### src/rtl/vga_timing_pkg.sv
// Shared timing constants and types for the VGA raster sequencer.
// Defaults describe the 640x480@60 timing set.
package vga_timing_pkg;

    localparam int CNT_W    = 10;

    localparam int H_ACTIVE = 640;
    localparam int H_FP     = 16;
    localparam int H_SYNC   = 96;
    localparam int H_BP     = 48;

    localparam int V_ACTIVE = 480;
    localparam int V_FP     = 10;
    localparam int V_SYNC   = 2;
    localparam int V_BP     = 33;

    localparam bit HSYNC_POL = 1'b0;
    localparam bit VSYNC_POL = 1'b0;

    // Period of one axis: active region plus the three blanking segments.
    function automatic int axis_total(int active, int fp, int sync, int bp);
        return active + fp + sync + bp;
    endfunction

    // Half-open window test lo <= v < hi, done on plain integers so that an
    // upper bound equal to 2**CNT_W cannot overflow.
    function automatic logic in_window(int v, int lo, int hi);
        return (v >= lo) && (v < hi);
    endfunction

    localparam int H_TOTAL = axis_total(H_ACTIVE, H_FP, H_SYNC, H_BP);
    localparam int V_TOTAL = axis_total(V_ACTIVE, V_FP, V_SYNC, V_BP);

    typedef logic [CNT_W-1:0] vga_coord_t;

endpackage

### src/rtl/vga_axis_counter.sv
// One raster axis: a wrapping position counter whose active/sync levels are
// decoded from the next count value, so they line up with the count itself.
module vga_axis_counter
    import vga_timing_pkg::*;
#(
    parameter int CNT_W      = 10,
    parameter int TOTAL      = 800,
    parameter int ACTIVE     = 640,
    parameter int SYNC_START = 656,
    parameter int SYNC_END   = 752,
    parameter bit POL        = 1'b0
) (
    input  logic             clk,
    input  logic             rst,
    input  logic             advance,
    output logic [CNT_W-1:0] count_o,
    output logic             active_o,
    output logic             sync_o,
    output logic             start_o,
    output logic             mark_o,
    output logic             wrap_o
);

    localparam logic [CNT_W-1:0] LAST     = CNT_W'(TOTAL - 1);
    localparam logic [CNT_W-1:0] ACTIVE_C = CNT_W'(ACTIVE);

    logic [CNT_W-1:0] count_q;
    logic [CNT_W-1:0] count_d;
    logic             active_q;
    logic             sync_q;
    logic             start_q;
    logic             mark_q;

    // wrap_o tells the caller that the next advance returns the count to 0.
    assign wrap_o = (count_q == LAST);

    // Next position: increment, wrapping at the last position of the axis.
    always_comb begin
        count_d = wrap_o ? '0 : count_q + CNT_W'(1);
    end

    // Reset parks the counter on its last position so the first advance enters 0.
    always_ff @(posedge clk) begin
        if (rst) begin
            count_q  <= LAST;
            active_q <= 1'b0;
            sync_q   <= ~POL;
            start_q  <= 1'b0;
            mark_q   <= 1'b0;
        end else if (advance) begin
            count_q  <= count_d;
            active_q <= in_window(int'(count_d), 0, ACTIVE);
            sync_q   <= in_window(int'(count_d), SYNC_START, SYNC_END) ? POL : ~POL;
            start_q  <= (count_d == '0);
            mark_q   <= (count_d == ACTIVE_C);
        end else begin
            start_q  <= 1'b0;
            mark_q   <= 1'b0;
        end
    end

    assign count_o  = count_q;
    assign active_o = active_q;
    assign sync_o   = sync_q;
    assign start_o  = start_q;
    assign mark_o   = mark_q;

endmodule

### src/rtl/vga_timing_controller.sv
// VGA raster sequencer: advances pixel/line counters on each pixel strobe and
// produces sync levels, the visible-area flag and line/frame/vblank pulses.
module vga_timing_controller
    import vga_timing_pkg::*;
#(
    parameter int H_ACTIVE_P = vga_timing_pkg::H_ACTIVE,
    parameter int H_FP_P     = vga_timing_pkg::H_FP,
    parameter int H_SYNC_P   = vga_timing_pkg::H_SYNC,
    parameter int H_BP_P     = vga_timing_pkg::H_BP,
    parameter int V_ACTIVE_P = vga_timing_pkg::V_ACTIVE,
    parameter int V_FP_P     = vga_timing_pkg::V_FP,
    parameter int V_SYNC_P   = vga_timing_pkg::V_SYNC,
    parameter int V_BP_P     = vga_timing_pkg::V_BP,
    parameter bit HSYNC_POL_P = vga_timing_pkg::HSYNC_POL,
    parameter bit VSYNC_POL_P = vga_timing_pkg::VSYNC_POL,
    parameter int CNT_W_P    = vga_timing_pkg::CNT_W
) (
    input  logic               systemClk,
    input  logic               rst,
    input  logic               pixelClk,
    output logic               hsync,
    output logic               vsync,
    output logic               videoOn,
    output logic [CNT_W_P-1:0] pixelX,
    output logic [CNT_W_P-1:0] pixelY,
    output logic               lineStart,
    output logic               frameStart,
    output logic               vblankStart
);

    localparam int H_TOTAL_C = axis_total(H_ACTIVE_P, H_FP_P, H_SYNC_P, H_BP_P);
    localparam int V_TOTAL_C = axis_total(V_ACTIVE_P, V_FP_P, V_SYNC_P, V_BP_P);

    // Both axes must fit in the counter width.
    generate
        if ((H_TOTAL_C > 2**CNT_W_P) || (V_TOTAL_C > 2**CNT_W_P)) begin : g_width_check
            $error("vga_timing_controller: H_TOTAL/V_TOTAL exceed 2**CNT_W");
        end
    endgenerate

    logic h_active, h_sync, h_start, h_mark, h_wrap;
    logic v_active, v_sync, v_start, v_mark, v_wrap;
    logic v_advance;

    // The line counter moves only on the strobe that wraps the pixel counter.
    assign v_advance = pixelClk & h_wrap;

    vga_axis_counter #(
        .CNT_W      (CNT_W_P),
        .TOTAL      (H_TOTAL_C),
        .ACTIVE     (H_ACTIVE_P),
        .SYNC_START (H_ACTIVE_P + H_FP_P),
        .SYNC_END   (H_ACTIVE_P + H_FP_P + H_SYNC_P),
        .POL        (HSYNC_POL_P)
    ) u_h_axis (
        .clk      (systemClk),
        .rst      (rst),
        .advance  (pixelClk),
        .count_o  (pixelX),
        .active_o (h_active),
        .sync_o   (h_sync),
        .start_o  (h_start),
        .mark_o   (h_mark),
        .wrap_o   (h_wrap)
    );

    vga_axis_counter #(
        .CNT_W      (CNT_W_P),
        .TOTAL      (V_TOTAL_C),
        .ACTIVE     (V_ACTIVE_P),
        .SYNC_START (V_ACTIVE_P + V_FP_P),
        .SYNC_END   (V_ACTIVE_P + V_FP_P + V_SYNC_P),
        .POL        (VSYNC_POL_P)
    ) u_v_axis (
        .clk      (systemClk),
        .rst      (rst),
        .advance  (v_advance),
        .count_o  (pixelY),
        .active_o (v_active),
        .sync_o   (v_sync),
        .start_o  (v_start),
        .mark_o   (v_mark),
        .wrap_o   (v_wrap)
    );

    // Every line-counter step coincides with pixelX entering 0, so the line
    // counter's own pulses already mark (0,0) and (0,V_ACTIVE).
    assign hsync       = h_sync;
    assign vsync       = v_sync;
    assign videoOn     = h_active & v_active;
    assign lineStart   = h_start;
    assign frameStart  = v_start;
    assign vblankStart = v_mark;

    logic unused_axis_bits;
    assign unused_axis_bits = &{1'b0, h_mark, v_wrap};

endmodule

### config.mk
export PLATFORM = ihp-sg13g2
export DESIGN_NAME = vga_timing_controller
export DESIGN_NICKNAME = d
export VERILOG_FILES = /design/src/rtl/vga_timing_pkg.sv /design/src/rtl/vga_axis_counter.sv /design/src/rtl/vga_timing_controller.sv
export SDC_FILE = /design/constraint.sdc
export NUM_CORES = 1
export LEC_CHECK = 0
export BUFFER_PORTS_ARGS = -buffer_cell sg13g2_buf_2
export CORE_MARGIN = 20
export CORE_UTILIZATION = 30
export CTS_CLUSTER_DIAMETER = 80
export CTS_CLUSTER_SIZE = 6
export DETAILED_ROUTE_END_ITERATION = 8
export GPL_TIMING_DRIVEN = 0
export MAX_ROUTING_LAYER = Metal4
export PLACE_DENSITY = 0.51
export SLEW_MARGIN = 30
export SYNTH_ARGS = -nofsm -noshare
export SYNTH_HDL_FRONTEND = slang
export SYNTH_HIERARCHICAL = 1
export SYNTH_SLANG_ARGS = --single-unit
### constraint.sdc
create_clock -name systemClk -period 4.15 [get_ports systemClk]
set_clock_uncertainty 0.1 [all_clocks]
set_input_delay 0 -clock systemClk [delete_from_list [all_inputs] [get_ports systemClk]]
set_output_delay 0 -clock systemClk [all_outputs]
set_load 0.005 [all_outputs]
* After elaboration in Yosys (flattened, before gate mapping)
Index checks and enable logic that the tools add are counted.
** Word-level totals
- Flip-flop bits (word level) :: 27
- Word-level logic and storage cells :: 34
- Input bits :: 3
** Operators by class
- Eq/ne operators :: 3
- Add/sub/neg operators :: 2
- Reductions and logical operators :: 6
- Order comparisons :: 6
- Mux-type cells :: 4
- Bitwise operators :: 4
** Operators with widths (number)
- adder 10 x 1 -> 10 bit (second input constant) :: 2
- == test 10 bit (second input constant) :: 2
- logical NOT 10 bit :: 2
- < comparator 10 bit (second input constant) :: 2
- < comparator 10 x 9 -> 1 bit (second input constant) :: 2
- two-way mux 10 bit :: 2
- == test 10 x 9 -> 1 bit (second input constant) :: 1
- >= comparator 10 bit (second input constant) :: 1
- >= comparator 10 x 9 -> 1 bit (second input constant) :: 1
- OR reduction 2 bit :: 2
- bitwise AND 1 bit :: 2
- logical AND 1 bit :: 2
- two-way mux 1 bit :: 2
- inverter 1 bit :: 2

* Logic depth before layout (Yosys ltp)
Gate-level depths: netlist of the first run.
- Word-level depth :: 5
- Gate-level depth with buffers :: 10
- Gate-level depth less buffers :: 9

* Hierarchy
The synthesis of the first run kept the hierarchy.
** By module, submodules not included
- vga_axis_counter at u_h_axis :: cells an instance 96, area an instance 1540.4 um2, seq. area each 685.8 um2, times used 1
- vga_axis_counter at u_v_axis :: cells an instance 82, area an instance 1360.8 um2, seq. area each 685.8 um2, times used 1
- vga_timing_controller :: cells an instance 2, area an instance 18.1 um2, seq. area each 0.0 um2, times used 1

* Least setup slack after synthesis of the first run
Ideal clock, no wire load.
- Kind :: reg-to-reg
- From :: register u_h_axis.count_q[1], in the netlist u_h_axis/count_o[1]
- To :: register u_v_axis.count_q[8], in the netlist u_v_axis/count_o[8]
- Period minus slack after synthesis :: 1.676 ns
- Arrival time :: 1.453 ns
- Library setup time :: 0.123 ns
- Data required time :: 3.927 ns
- Setup slack :: 2.474 ns
- Cell stages (with the launch flop) :: 9
- Cells stage by stage :: dfrbpq_1 > nand4_1 > nor3_1 > and2_1 > inv_1 > nor3_1 > nand4_1 > xor2_1 > nor2_1
** On the way
- Cells in the longest elaborated chain, start to end :: 2
** Ends and longest elaborated chain
- from (decl) :: RTL line vga_axis_counter.sv:27 : logic [CNT_W-1:0] count_q;
- from (signal assigned) :: RTL line vga_axis_counter.sv:51 : count_q <= count_d;
- == test 10 bit :: RTL line vga_axis_counter.sv:35 : assign wrap_o = (count_q == LAST);
- net h_wrap :: RTL line vga_timing_controller.sv:41 : logic h_active, h_sync, h_start, h_mark, h_wrap;
- bitwise AND 1 bit :: RTL line vga_timing_controller.sv:46 : assign v_advance = pixelClk & h_wrap;
- net v_advance :: RTL line vga_timing_controller.sv:43 : logic v_advance;
- to (signal assigned) :: RTL line vga_axis_counter.sv:51
- to (decl) :: RTL line vga_axis_counter.sv:27
The timed path passes the listed nets, and every way through them passes these cells.
A chain may end at the register's enable or synchronous reset.

* Worst setup path after layout of the first run
- From :: register u_h_axis.count_q[9], in the netlist u_h_axis/count_o[9]
- To :: register u_v_axis.count_q[8], in the netlist u_v_axis/count_o[8]
Same word-level chain as after synthesis.

==> key figures, run 1 <==
Outcome
  • Status: complete, no violations

Detailed routing
  • DRC Markers: 0
  • Routed vias: 1384
  • Vias per cell: 5.63
  • WL per Instance: 21.7 um
  • DRT Wirelength: 5330 um
  • Drt first-iter violations: 64
  • DRT Pass-1 Iters: 4
  • ANT nets after route: 0

Setup path
  • Cells on worst reg2reg path: 11
  • Crit path DAT: 2.16 ns
  • Critical setup path kind: reg -> reg
  • Critical Path RT: 4.13 ns
  • Critical path peak fanout: 8
  • Crit start category: register
  • Reg2reg end: u_v_axis/count_o[8]$_SDFFE_PP0P_
  • Critical Path End Type: register
  • Reg2Reg Setup Slack: 1.97 ns
  • Reg-to-reg startpoint: u_h_axis/count_o[9]$_SDFFE_PP1P_

Power
  • Sw Pwr: 0.122 mW
  • Switching share of power: 21.4%
  • Reg power frac: 66.1%
  • LEAKAGE: 365 nW
  • Int Power: 0.446 mW
  • Clock Power Share: 17.9%
  • PwrDens: 165 nW/um^2
  • Comb power frac: 16.1%
  • Max IR drop VDD: 0.00131 V

Layout
  • Fin area: 3450 um^2
  • ANT cells: 0
  • Area delta synth->final: 21.2%
  • Layout cell share with drive strength beyond 1: 17.5%
  • Nets: 250
  • Layout filler cell count: 621

STA
  • RSZ-0062 raised after global routing: no
  • Fin. max-slew vios: 0
  • Crit share post-route: 52.6%
  • Fin. Hold Viols: 0
  • Final Critical Period: 2.18 ns
  • Worst setup margin: 1.97 ns
  • # setup viols final: 0
  • Worst-margin pin slew: 0.377 ns
  • Final TNS setup: 0 ns
  • Worst hold slack: 0.204 ns
  • Fmax: 0.458 GHz
  • Pins over their fanout limit: 0
  • Slew HR: 85.0%

Clock tree
  • Post-CTS Setup Bufs: 0
  • Worst-Skew Late Latency: 0.20 ns
  • Clock sink total: 27
  • CTS root buffer: buf_4
  • Clock Path Buffers: 2
  • Resize count post-CTS: 0
  • CTS tree: done
  • Clock transition at path regs: 0.05 ns
  • Total CTS buffers: 5
  • H-tree depth: 2

Placement
  • Area after DPL: 3340 um^2
  • PortBufs: 28
  • Post-detail-place hpwl: 4170 um
  • GP Congestion: 0.614
  • Pre-CTS setup slack: 1.96 ns

Synthesis
  • Post-Syn Area per Cell: 16.1 um^2
  • Cells after Synth: 177
  • Synthesized cell area: 2850 um^2
  • Ys Warns: 5

Flow run
  • Max-cap viol count: 0

Die
  • Core Footprint: 9160 um^2
  • Die area: 18900 um^2
  • Number of I/O pins: 29
  • Die extent in y: 137 um
  • Initial Utilization: 31.1%
  • Die Wd: 137 um
  • FP Rows: 25
  • # Taps: 0

Global routing
  • Global-route wire length before repair: 8840 um
  • Largest net degree at the start of global routing: 9
  • Gr usage total: 5.65%
  • Gr ovfl total: 0
  • Initial antenna violation count: 0
  • Vias in the first global route: 1425

Min path
  • HP Class: reg -> reg
  • Hold path endpoint: u_v_axis/active_o$_SDFFE_PP0P_
  • Hold Path Stages: 2
  • Hold path start: u_v_axis/active_o$_SDFFE_PP0P_
==> critical path: stages, from the launching register on <==
cell,delay [ns]
dfrbpq_1,0.21
buf_1,0.16
nor2b_1,0.16
nand3_1,0.18
nor3_1,0.14
and2_1,0.23
inv_1,0.08
buf_1,0.15
nor3_1,0.28
nand4_1,0.19
xor2_1,0.13
nor2_1,0.06
==> layer usage <==
layer	track usage, %	routed length, um
Metal5	-	0
Metal4	0	28
Metal3	6.36	2370
Metal2	10.3	2930
==> worst max-delay path by stage <==
stage | from | end | slack [ns] | depth (start not counted)
after floorplan | u_h_axis/count_o[1]$_SDFFE_PP1P_ | u_v_axis/count_o[8]$_SDFFE_PP0P_ | 2.47 | 8
after global placement | u_h_axis/count_o[0]$_SDFFE_PP1P_ | u_v_axis/count_o[8]$_SDFFE_PP0P_ | 2.09 | 8
after detailed placement | u_h_axis/count_o[9]$_SDFFE_PP1P_ | u_v_axis/count_o[8]$_SDFFE_PP0P_ | 1.96 | 11
after CTS | u_h_axis/count_o[9]$_SDFFE_PP1P_ | u_v_axis/count_o[8]$_SDFFE_PP0P_ | 1.93 | 11
after global routing | u_h_axis/count_o[9]$_SDFFE_PP1P_ | u_v_axis/count_o[8]$_SDFFE_PP0P_ | 1.74 | 11
final | u_h_axis/count_o[9]$_SDFFE_PP1P_ | u_v_axis/count_o[8]$_SDFFE_PP0P_ | 1.97 | 11
==> power by group through the flow <==
stage / registers [mW] / logic (mW) / clock network (mW)
2_1_floorplan: 0.379 / 0.0590 / 0
3_3_place_gp: 0.382 / 0.0857 / 0
3_5_place_dp: 0.380 / 0.0906 / 0
4_1_cts: 0.375 / 0.0922 / 0.107
5_1_grt: 0.377 / 0.103 / 0.116
6_report: 0.376 / 0.0914 / 0.101
==> registers in the layout, summed over array words and instances, names as in the netlist <==
signal / count
u_v_axis/start_o: 1
u_h_axis/start_o: 1
u_v_axis/sync_o: 1
u_v_axis/count_o: 10
u_h_axis/count_o: 10
u_v_axis/active_o: 1
u_h_axis/sync_o: 1
u_h_axis/active_o: 1
u_v_axis/mark_o: 1
==> cell type report <==
type	count	area, um^2	share of cell area, %
Buffer	6	125	3.62
Clock buffer	5	72.6	2.10
Clock inverter	1	5.44	0.158
Inverter	10	56.2	1.63
Multi-Input combinational cell	132	1330	38.6
Sequential cell	27	1320	38.3
Tie cell	27	196	5.67
Timing Repair Buffer	38	345	9.98
==> per-stage QoR <==
step	power, mW	utilization [%]	std cells
floorplan	0.438	-	202
global placement	0.468	35.9	230
global route	0.596	37.7	246
detailed placement	0.471	36.5	238
finish	0.568	37.7	246
CTS	0.574	37.7	246
==> layout by cell type, fill, tap and decap left out, types with 4 or more instances in the layout <==
| master | instances |
|---|---|
| buf_2 | 28 |
| dfrbpq_1 | 27 |
| tiehi | 27 |
| nor2_1 | 20 |
| nand2_1 | 15 |
| o21ai_1 | 11 |
| inv_1 | 10 |
| a21oi_1 | 10 |
| buf_1 | 9 |
| nand3_1 | 9 |
| nor3_1 | 9 |
| nand4_1 | 7 |
| xnor2_1 | 6 |
| xor2_1 | 6 |
| buf_4 | 5 |
| buf_8 | 5 |
| nand2b_1 | 5 |
| a21o_1 | 5 |
| and2_1 | 4 |
| nor2b_1 | 4 |
| nor4_1 | 4 |
==> timing repair <==
| item | CTS | global route |
|---|---|---|
| hold buffers | 2 | 0 |
| endpoints found under the setup margin | 0 | 0 |
| hold endpoints to repair | 5 | 0 |
Power figures use the tool's default switching activity.
==> inputs of run 2 (changes only) <==
--- a/config.mk
+++ b/config.mk
@@ -5,6 +5,7 @@
 export SDC_FILE = /design/constraint.sdc
 export NUM_CORES = 1
 export LEC_CHECK = 0
+export ABC_AREA = 1
 export BUFFER_PORTS_ARGS = -buffer_cell sg13g2_buf_2
 export CORE_MARGIN = 20
 export CORE_UTILIZATION = 30
@@ -13,7 +14,7 @@
 export DETAILED_ROUTE_END_ITERATION = 8
 export GPL_TIMING_DRIVEN = 0
 export MAX_ROUTING_LAYER = Metal4
-export PLACE_DENSITY = 0.51
+export PLACE_DENSITY = 0.53
 export SLEW_MARGIN = 30
 export SYNTH_ARGS = -nofsm -noshare
 export SYNTH_HDL_FRONTEND = slang
==> constraint.sdc (replaced) <==
create_clock -name systemClk -period 1.8 [get_ports systemClk]
set_clock_uncertainty 0.1 [all_clocks]
set_input_delay 0 -clock systemClk [delete_from_list [all_inputs] [get_ports systemClk]]
set_output_delay 0 -clock systemClk [all_outputs]
set_load 0.005 [all_outputs]
==> run 2 against run 1 <==
Final cell count is 6.1% higher. Via count is 4.0% lower. First-iteration DRC count is 20% higher. Non-clock buffer count is 4 lower. Combinational power is 120% higher.
==> key figures, run 2 <==
Outcome
  • Status: complete, no violations

Layout
  • ANT cells: 0 (unchanged)
  • Area delta synth->final: 21.9%
  • Nets: 265 (+6.0%)
  • Fin area: 3400 um^2 (-1.6%)
  • Commonest non-fill, non-tap cell in the layout: nand2_1
  • Final Core Density: 39.0% (+1.3 points)
  • Layout cell share with drive strength beyond 1: 23.0% (+5.5 points)
  • Commonest cells after routing, fill and taps aside: nand2_1, buf_2, dfrbpq_1, tiehi, inv_1

Setup path
  • CP most frequent cell: inv_1
  • Slowest Stage Delay on Critical Path: 0.21 ns (-0.07 ns)
  • Max stage delay cell, worst path: dfrbpq_1
  • Crit. Startpoint: u_h_axis/count_o[3]$_SDFFE_PP1P_
  • Crit path DAT: 1.56 ns (-0.60 ns)
  • Crit start category: register
  • Critical setup path kind: reg -> reg
  • Worst path cell trace: nand2_1, nor2_2, nand2_2, inv_1, nand2_1, inv_2, nand2_2, inv_2, inv_1, buf_2, nor2_1, and3_1, inv_1, nor3_2
  • CP top delay family: simple AND/OR/NAND/NOR gates
  • Reg2Reg Setup Slack: 0.22 ns (-1.75 ns)
  • Critical Path RT: 1.78 ns (-2.35 ns)
  • CP bufs+invs: 6 (+3)
  • Critical path peak fanout: 8 (unchanged)
  • Cells on worst reg2reg path: 14 (+3)
  • Reg2reg end: u_v_axis/start_o$_SDFF_PP0_
  • Reg-to-reg startpoint: u_h_axis/count_o[3]$_SDFFE_PP1P_
  • Critical Path End Type: register

Synthesis
  • Synthesized cell area: 2790 um^2 (-2.2%)
  • Cells after Synth: 192 (+8.5%)
  • Ys Warns: 5 (unchanged)
  • Post-Syn Area per Cell: 14.5 um^2 (-9.9%)

Clock tree
  • H-tree depth: 2 (unchanged)
  • CTS root buffer: buf_4
  • CTS tree: done
  • Clock Path Buffers: 2 (unchanged)
  • Worst-Skew Late Latency: 0.20 ns (about the same)
  • Clock transition at path regs: 0.05 ns (about the same)
  • Clock sink total: 27 (unchanged)
  • Total CTS buffers: 5 (unchanged)

STA
  • Fin. max-slew vios: 0 (unchanged)
  • Pins over their fanout limit: 0 (unchanged)
  • Final Critical Period: 1.58 ns (-0.597 ns)
  • Worst-margin pin slew: 0.212 ns (-0.165 ns)
  • Fin. Hold Viols: 0 (unchanged)
  • Final TNS setup: 0 ns (unchanged)
  • RSZ-0062 raised after global routing: no
  • Slew HR: 91.5% (+6.6 points)
  • # setup viols final: 0 (unchanged)
  • Crit share post-route: 88.0% (+35 points)
  • Fmax: 0.631 GHz (+38%)

Placement
  • Area after DPL: 3270 um^2 (-2.3%)
  • PortBufs: 28 (unchanged)
  • Post-detail-place hpwl: 4050 um (-2.9%)
  • GP Congestion: 0.590 (-4.0%)

Power
  • PwrDens: 383 nW/um^2 (+130%)
  • LEAKAGE: 340 nW (-6.6%)
  • Max IR drop VDD: 0.00191 V (+46%)

Detailed routing
  • DRT Wirelength: 5220 um (-2.1%)
  • Routed vias: 1329 (-4.0%)
  • DRT Pass-1 Iters: 3 (-1)
  • WL per Instance: 20.0 um (-7.7%)
  • WL Metal2: 2740 um (-6.6%)
  • Drt first-iter violations: 77 (+20%)
  • Routed length on Metal4: 4 um (-86%)
  • ANT nets after route: 0 (unchanged)
  • Metal3 routed WL: 2480 um (+4.4%)
  • Vias per cell: 5.09 (-9.5%)
  • DRC Markers: 0 (unchanged)
  • Highest metal used: Metal4

Min path
  • Hold path start: u_v_axis/active_o$_SDFFE_PP0P_
  • Hold Path Stages: 2 (unchanged)
  • HP Class: reg -> reg
  • Hold path endpoint: u_v_axis/active_o$_SDFFE_PP0P_

Die
  • Number of I/O pins: 29 (unchanged)
  • Core Footprint: 8710 um^2 (-5.0%)
  • Die Wd: 136 um (-0.79%)
  • Initial Utilization: 32.0% (+0.89 points)
  • # Taps: 0 (unchanged)
  • Die area: 18600 um^2 (-1.6%)
  • Die extent in y: 136 um (-0.79%)
  • FP Rows: 24 (-4.0%)

Global routing
  • Gr ovfl total: 0 (unchanged)
  • Largest net degree at the start of global routing: 9 (unchanged)
  • Gr usage total: 5.80% (+0.15 points)
  • Vias in the first global route: 1432 (+0.49%)
  • Initial antenna violation count: 0 (unchanged)
  • Global-route wire length before repair: 8400 um (-5.0%)

Flow run
  • Max-cap viol count: 0 (unchanged)
run 2: power breakdown:
part	internal (mW)	switching, mW
registers	0.830	0.0255
clock network	0.105	0.137
logic	0.0828	0.122
total	1.02	0.284
run 2: worst max-delay path by stage:
stage,end,slack [ns],depth (start not counted)
after detailed placement,u_v_axis/start_o$_SDFF_PP0_,0.07,14
final,u_v_axis/start_o$_SDFF_PP0_,0.22,14
after global routing,u_v_axis/start_o$_SDFF_PP0_,0.03,14
after floorplan,u_v_axis/start_o$_SDFF_PP0_,0.39,13
after CTS,u_v_axis/start_o$_SDFF_PP0_,0.05,14
after global placement,u_v_axis/start_o$_SDFF_PP0_,0.12,13
run 2: stage by stage:
stage	total power [mW]	hold slack [ns]	setup slack (ns)	cells
after global placement	1.06	0.123	0.120	245
after detailed placement	1.07	0.123	0.0695	251
after CTS	1.31	0.223	0.0519	259
after floorplan	0.997	-0.0473	0.386	217
final	1.30	0.216	0.215	261
after global routing	1.37	0.251	0.0307	261
run 2: area by class of cell:
cell class,count,area (um^2)
Fill cell,583,5310
Buffer,2,38.1
Timing Repair Buffer,38,347
Clock inverter,1,5.44
Inverter,25,145
Clock buffer,5,72.6
Tie cell,27,196
Sequential cell,27,1320
Multi-Input combinational cell,136,1270
run 2: repair_timing:
| action | in CTS | in global routing |
|---|---|---|
| setup buffers | 0 | 2 |
| hold buffers | 2 | 0 |
| hold endpoints to repair | 4 | 0 |
| resized for setup | 0 | 3 |
| endpoints found under the setup margin | 0 | 2 |
run 2: worst min-delay path: cells and delay by family, from the launching register on:
family	cells	cell delay [ns]
AO/OA/AOI/OAI	1	0.05
flip-flops	1	0.19
AND/OR/NAND/NOR	1	0.04
run 2: metal layers:
layer / up-vias / global-route usage [%]
Metal4: 0 / 0
Metal3: 3 / 7.07
Metal5: - / -
Metal2: 565 / 9.94
Metal1: 761 / -
==> inputs of run 3 (changes only) <==
==> constraint.sdc (replaced) <==
create_clock -name systemClk -period 1.3 [get_ports systemClk]
set_clock_uncertainty 0.1 [all_clocks]
set_input_delay 0 -clock systemClk [delete_from_list [all_inputs] [get_ports systemClk]]
set_output_delay 0 -clock systemClk [all_outputs]
set_load 0.005 [all_outputs]
==> run 3 against run 2 <==
The flow now finishes with violations (setup timing). First-iteration DRC count grew 18%. Fmax grew 18%. Final cell count grew 8.8%. Core utilization grew 4.5 points. Clock power grew 50%. Largest power group unchanged. Final area grew 11%. Sequential cell count is the same. Global-route usage grew 0.13 points. Combinational power grew 78%. Setup slack lost 0.26 ns. Critical endpoint is now u_h_axis/count_o[9]$_SDFFE_PP1P_. Critical path type unchanged. Sequential power grew 39%. Wire length grew 7.7%.
==> key figures, run 3 (synthesis results as in run 2) <==
Setup path
  • Critical Path End Type: register
  • Crit start category: register
  • Max stage delay cell, worst path: dfrbpq_2
  • Critical setup path kind: reg -> reg
  • Worst path cell trace: nand2_2, nor2_2, buf_2, nand3_1, buf_2, nor3_2, nor2b_1, nor2_2, nor3_2, a21oi_1, nand2_1
  • Reg-to-reg startpoint: u_h_axis/count_o[3]$_SDFFE_PP1P_
  • Slowest Stage Delay on Critical Path: 0.21 ns (about the same)
  • Critical path peak fanout: 4 (-4)
  • Crit path DAT: 1.33 ns (-0.23 ns)
  • Critical Path RT: 1.29 ns (-0.49 ns)
  • Crit. Startpoint: u_h_axis/count_o[3]$_SDFFE_PP1P_

Global routing
  • Largest net degree at the start of global routing: 9 (unchanged)
  • Vias in the first global route: 1499 (+4.7%)
  • Global-route wire length before repair: 8740 um (+4.0%)
  • Gr ovfl total: 0 (unchanged)
  • Gr usage total: 5.93% (+0.13 points)
  • Initial antenna violation count: 0 (unchanged)

Layout
  • FF+latch area: 1340 um^2 (+1.2%)
  • Layout filler cell count: 578 (-0.86%)
  • Fin area: 3790 um^2 (+11%)
  • Commonest non-fill, non-tap cell in the layout: buf_2
  • Area delta synth->final: 35.9%
  • Multi-input logic area: 1330 um^2 (+4.7%)
  • Commonest cells after routing, fill and taps aside: buf_2, nand2_1, tiehi, buf_1
  • Final Core Density: 43.5% (+4.5 points)
  • ANT cells: 0 (unchanged)
  • Layout cell share with drive strength beyond 1: 33.1% (+10 points)
  • Nets: 286 (+7.9%)

STA
  • RSZ-0062 raised after global routing: yes
  • Final Critical Period: 1.34 ns (-0.245 ns)
  • Pins over their fanout limit: 0 (unchanged)
  • Fin. Hold Viols: 0 (unchanged)
  • Fmax: 0.746 GHz (+18%)
  • Worst hold slack: 0.206 ns (-0.0101 ns)
  • # setup viols final: 4 (+4)
  • Worst-margin pin slew: 0.193 ns (-0.0192 ns)
  • Slew HR: 92.3% (+0.76 points)
  • Final TNS setup: -0.105 ns (-0.105 ns)
  • Crit share post-route: 103% (+15 points)
  • Worst setup margin: -0.0400 ns (-0.255 ns)
  • Fin. max-slew vios: 0 (unchanged)

Detailed routing
  • DRT Wirelength: 5620 um (+7.7%)
  • DRC Markers: 0 (unchanged)
  • Vias per cell: 5.01 (-1.7%)
  • Drt first-iter violations: 91 (+18%)
  • DRT Pass-1 Iters: 4 (+1)
  • Routed vias: 1422 (+7.0%)
  • WL per Instance: 19.8 um (-1.0%)
  • ANT nets after route: 0 (unchanged)

Die
  • Initial Utilization: 32.0% (unchanged)
  • Core Footprint: 8710 um^2 (unchanged)
  • # Taps: 0 (unchanged)
  • Number of I/O pins: 29 (unchanged)
  • Die extent in y: 136 um (unchanged)
  • Die Wd: 136 um (unchanged)
  • Die area: 18600 um^2 (unchanged)
  • FP Rows: 24 (unchanged)

Placement
  • Post-detail-place hpwl: 4080 um (+0.85%)
  • PortBufs: 28 (unchanged)
  • GP Congestion: 0.578 (-1.9%)
  • Area after DPL: 3280 um^2 (+0.50%)

Clock tree
  • Worst-Skew Late Latency: 0.21 ns (about the same)
  • Total CTS buffers: 5 (unchanged)
  • H-tree depth: 2 (unchanged)
  • Clock sink total: 27 (unchanged)
  • Clock transition at path regs: 0.05 ns (about the same)
  • Clock Path Buffers: 2 (unchanged)
  • CTS tree: done
  • CTS root buffer: buf_4

Flow run
  • Max-cap viol count: 0 (unchanged)

Power
  • Reg power frac: 62.1% (-3.6 points)
  • Sw Pwr: 0.434 mW (+53%)
  • LEAKAGE: 323 nW (-5.2%)
  • Total power draw: 1.92 mW (+47%)
  • PwrDens: 506 nW/um^2 (+32%)
  • Clock Power Share: 18.9% (+0.3 points)
  • Max IR drop VDD: 0.00303 V (+58%)
  • Switching share of power: 22.6% (+0.84 points)
  • Int Power: 1.48 mW (+46%)
  • Comb power frac: 18.9% (+3.2 points)

Min path
  • Hold path start: u_h_axis/count_o[3]$_SDFFE_PP1P_
  • HP Class: reg -> reg

Outcome
  • Violated checks: setup timing
  • Status: finished, violations left
-- run 3: changes by cell type in the layout (fill, tap and decap cells not counted), sizes merged --
cell,change
buf,+23
-- run 3: what timing repair did --
item	4_1_cts	5_1_grt
setup endpoints to repair	14	18
pin swaps	5	15
hold buffers	2	0
setup buffers	7	16
resized for setup	15	27
endpoints found under the hold margin	5	0
-- run 3: final timing paths --
kind,endpoint,slack (ns),cells after the start
setup / recovery,u_h_axis/count_o[9]$_SDFFE_PP1P_,-0.04,11
hold / removal,u_h_axis/count_o[3]$_SDFFE_PP1P_,0.21,1
setup reg to reg,u_h_axis/count_o[9]$_SDFFE_PP1P_,-0.04,11
hold reg to reg,u_h_axis/count_o[3]$_SDFFE_PP1P_,0.21,1
-- run 3: area by class of cell --
cell class                      count  share of cell area [%]
Sequential cell                    27                    35.3
Timing Repair Buffer               59                    15.8
Buffer                              2                    1.82
Tie cell                           27                    5.17
Clock inverter                      1                   0.144
Multi-Input combinational cell    136                    35.2
Clock buffer                        7                    2.30
Inverter                           25                    4.26
-- run 3: worst max-delay path, delay by kind of cell, from the launching register on --
| kind | cells | cell delay, ns |
|---|---|---|
| AOI/OAI and AO/OA | 1 | 0.08 |
| buffers and inverters | 2 | 0.22 |
| DFF | 1 | 0.21 |
| and+or+nand+nor | 8 | 0.62 |
-- run 3: power groups by stage --
stage	Combinational, mW	Clock, mW	Sequential [mW]
6_report	0.364	0.363	1.19
5_1_grt	0.404	0.410	1.20
4_1_cts	0.306	0.379	1.19
3_5_place_dp	0.279	0	1.20
3_3_place_gp	0.274	0	1.20
2_1_floorplan	0.188	0	1.20
-- run 3: stage by stage --
step | setup slack, ns | std cells
CTS | -0.0103 | 268
finish | -0.0400 | 284
detailed placement | -0.365 | 251
global placement | -0.217 | 245
global route | -0.143 | 284
floorplan | 0.00413 | 217
-- run 3: layer usage --
metal / track usage [%] / vias up / wire length [um]
Metal2: 10.4 / 608 / 3130
Metal3: 7.07 / 10 / 2460
Metal5: - / - / 0
Metal1: - / 804 / -
Metal4: 0 / 0 / 23
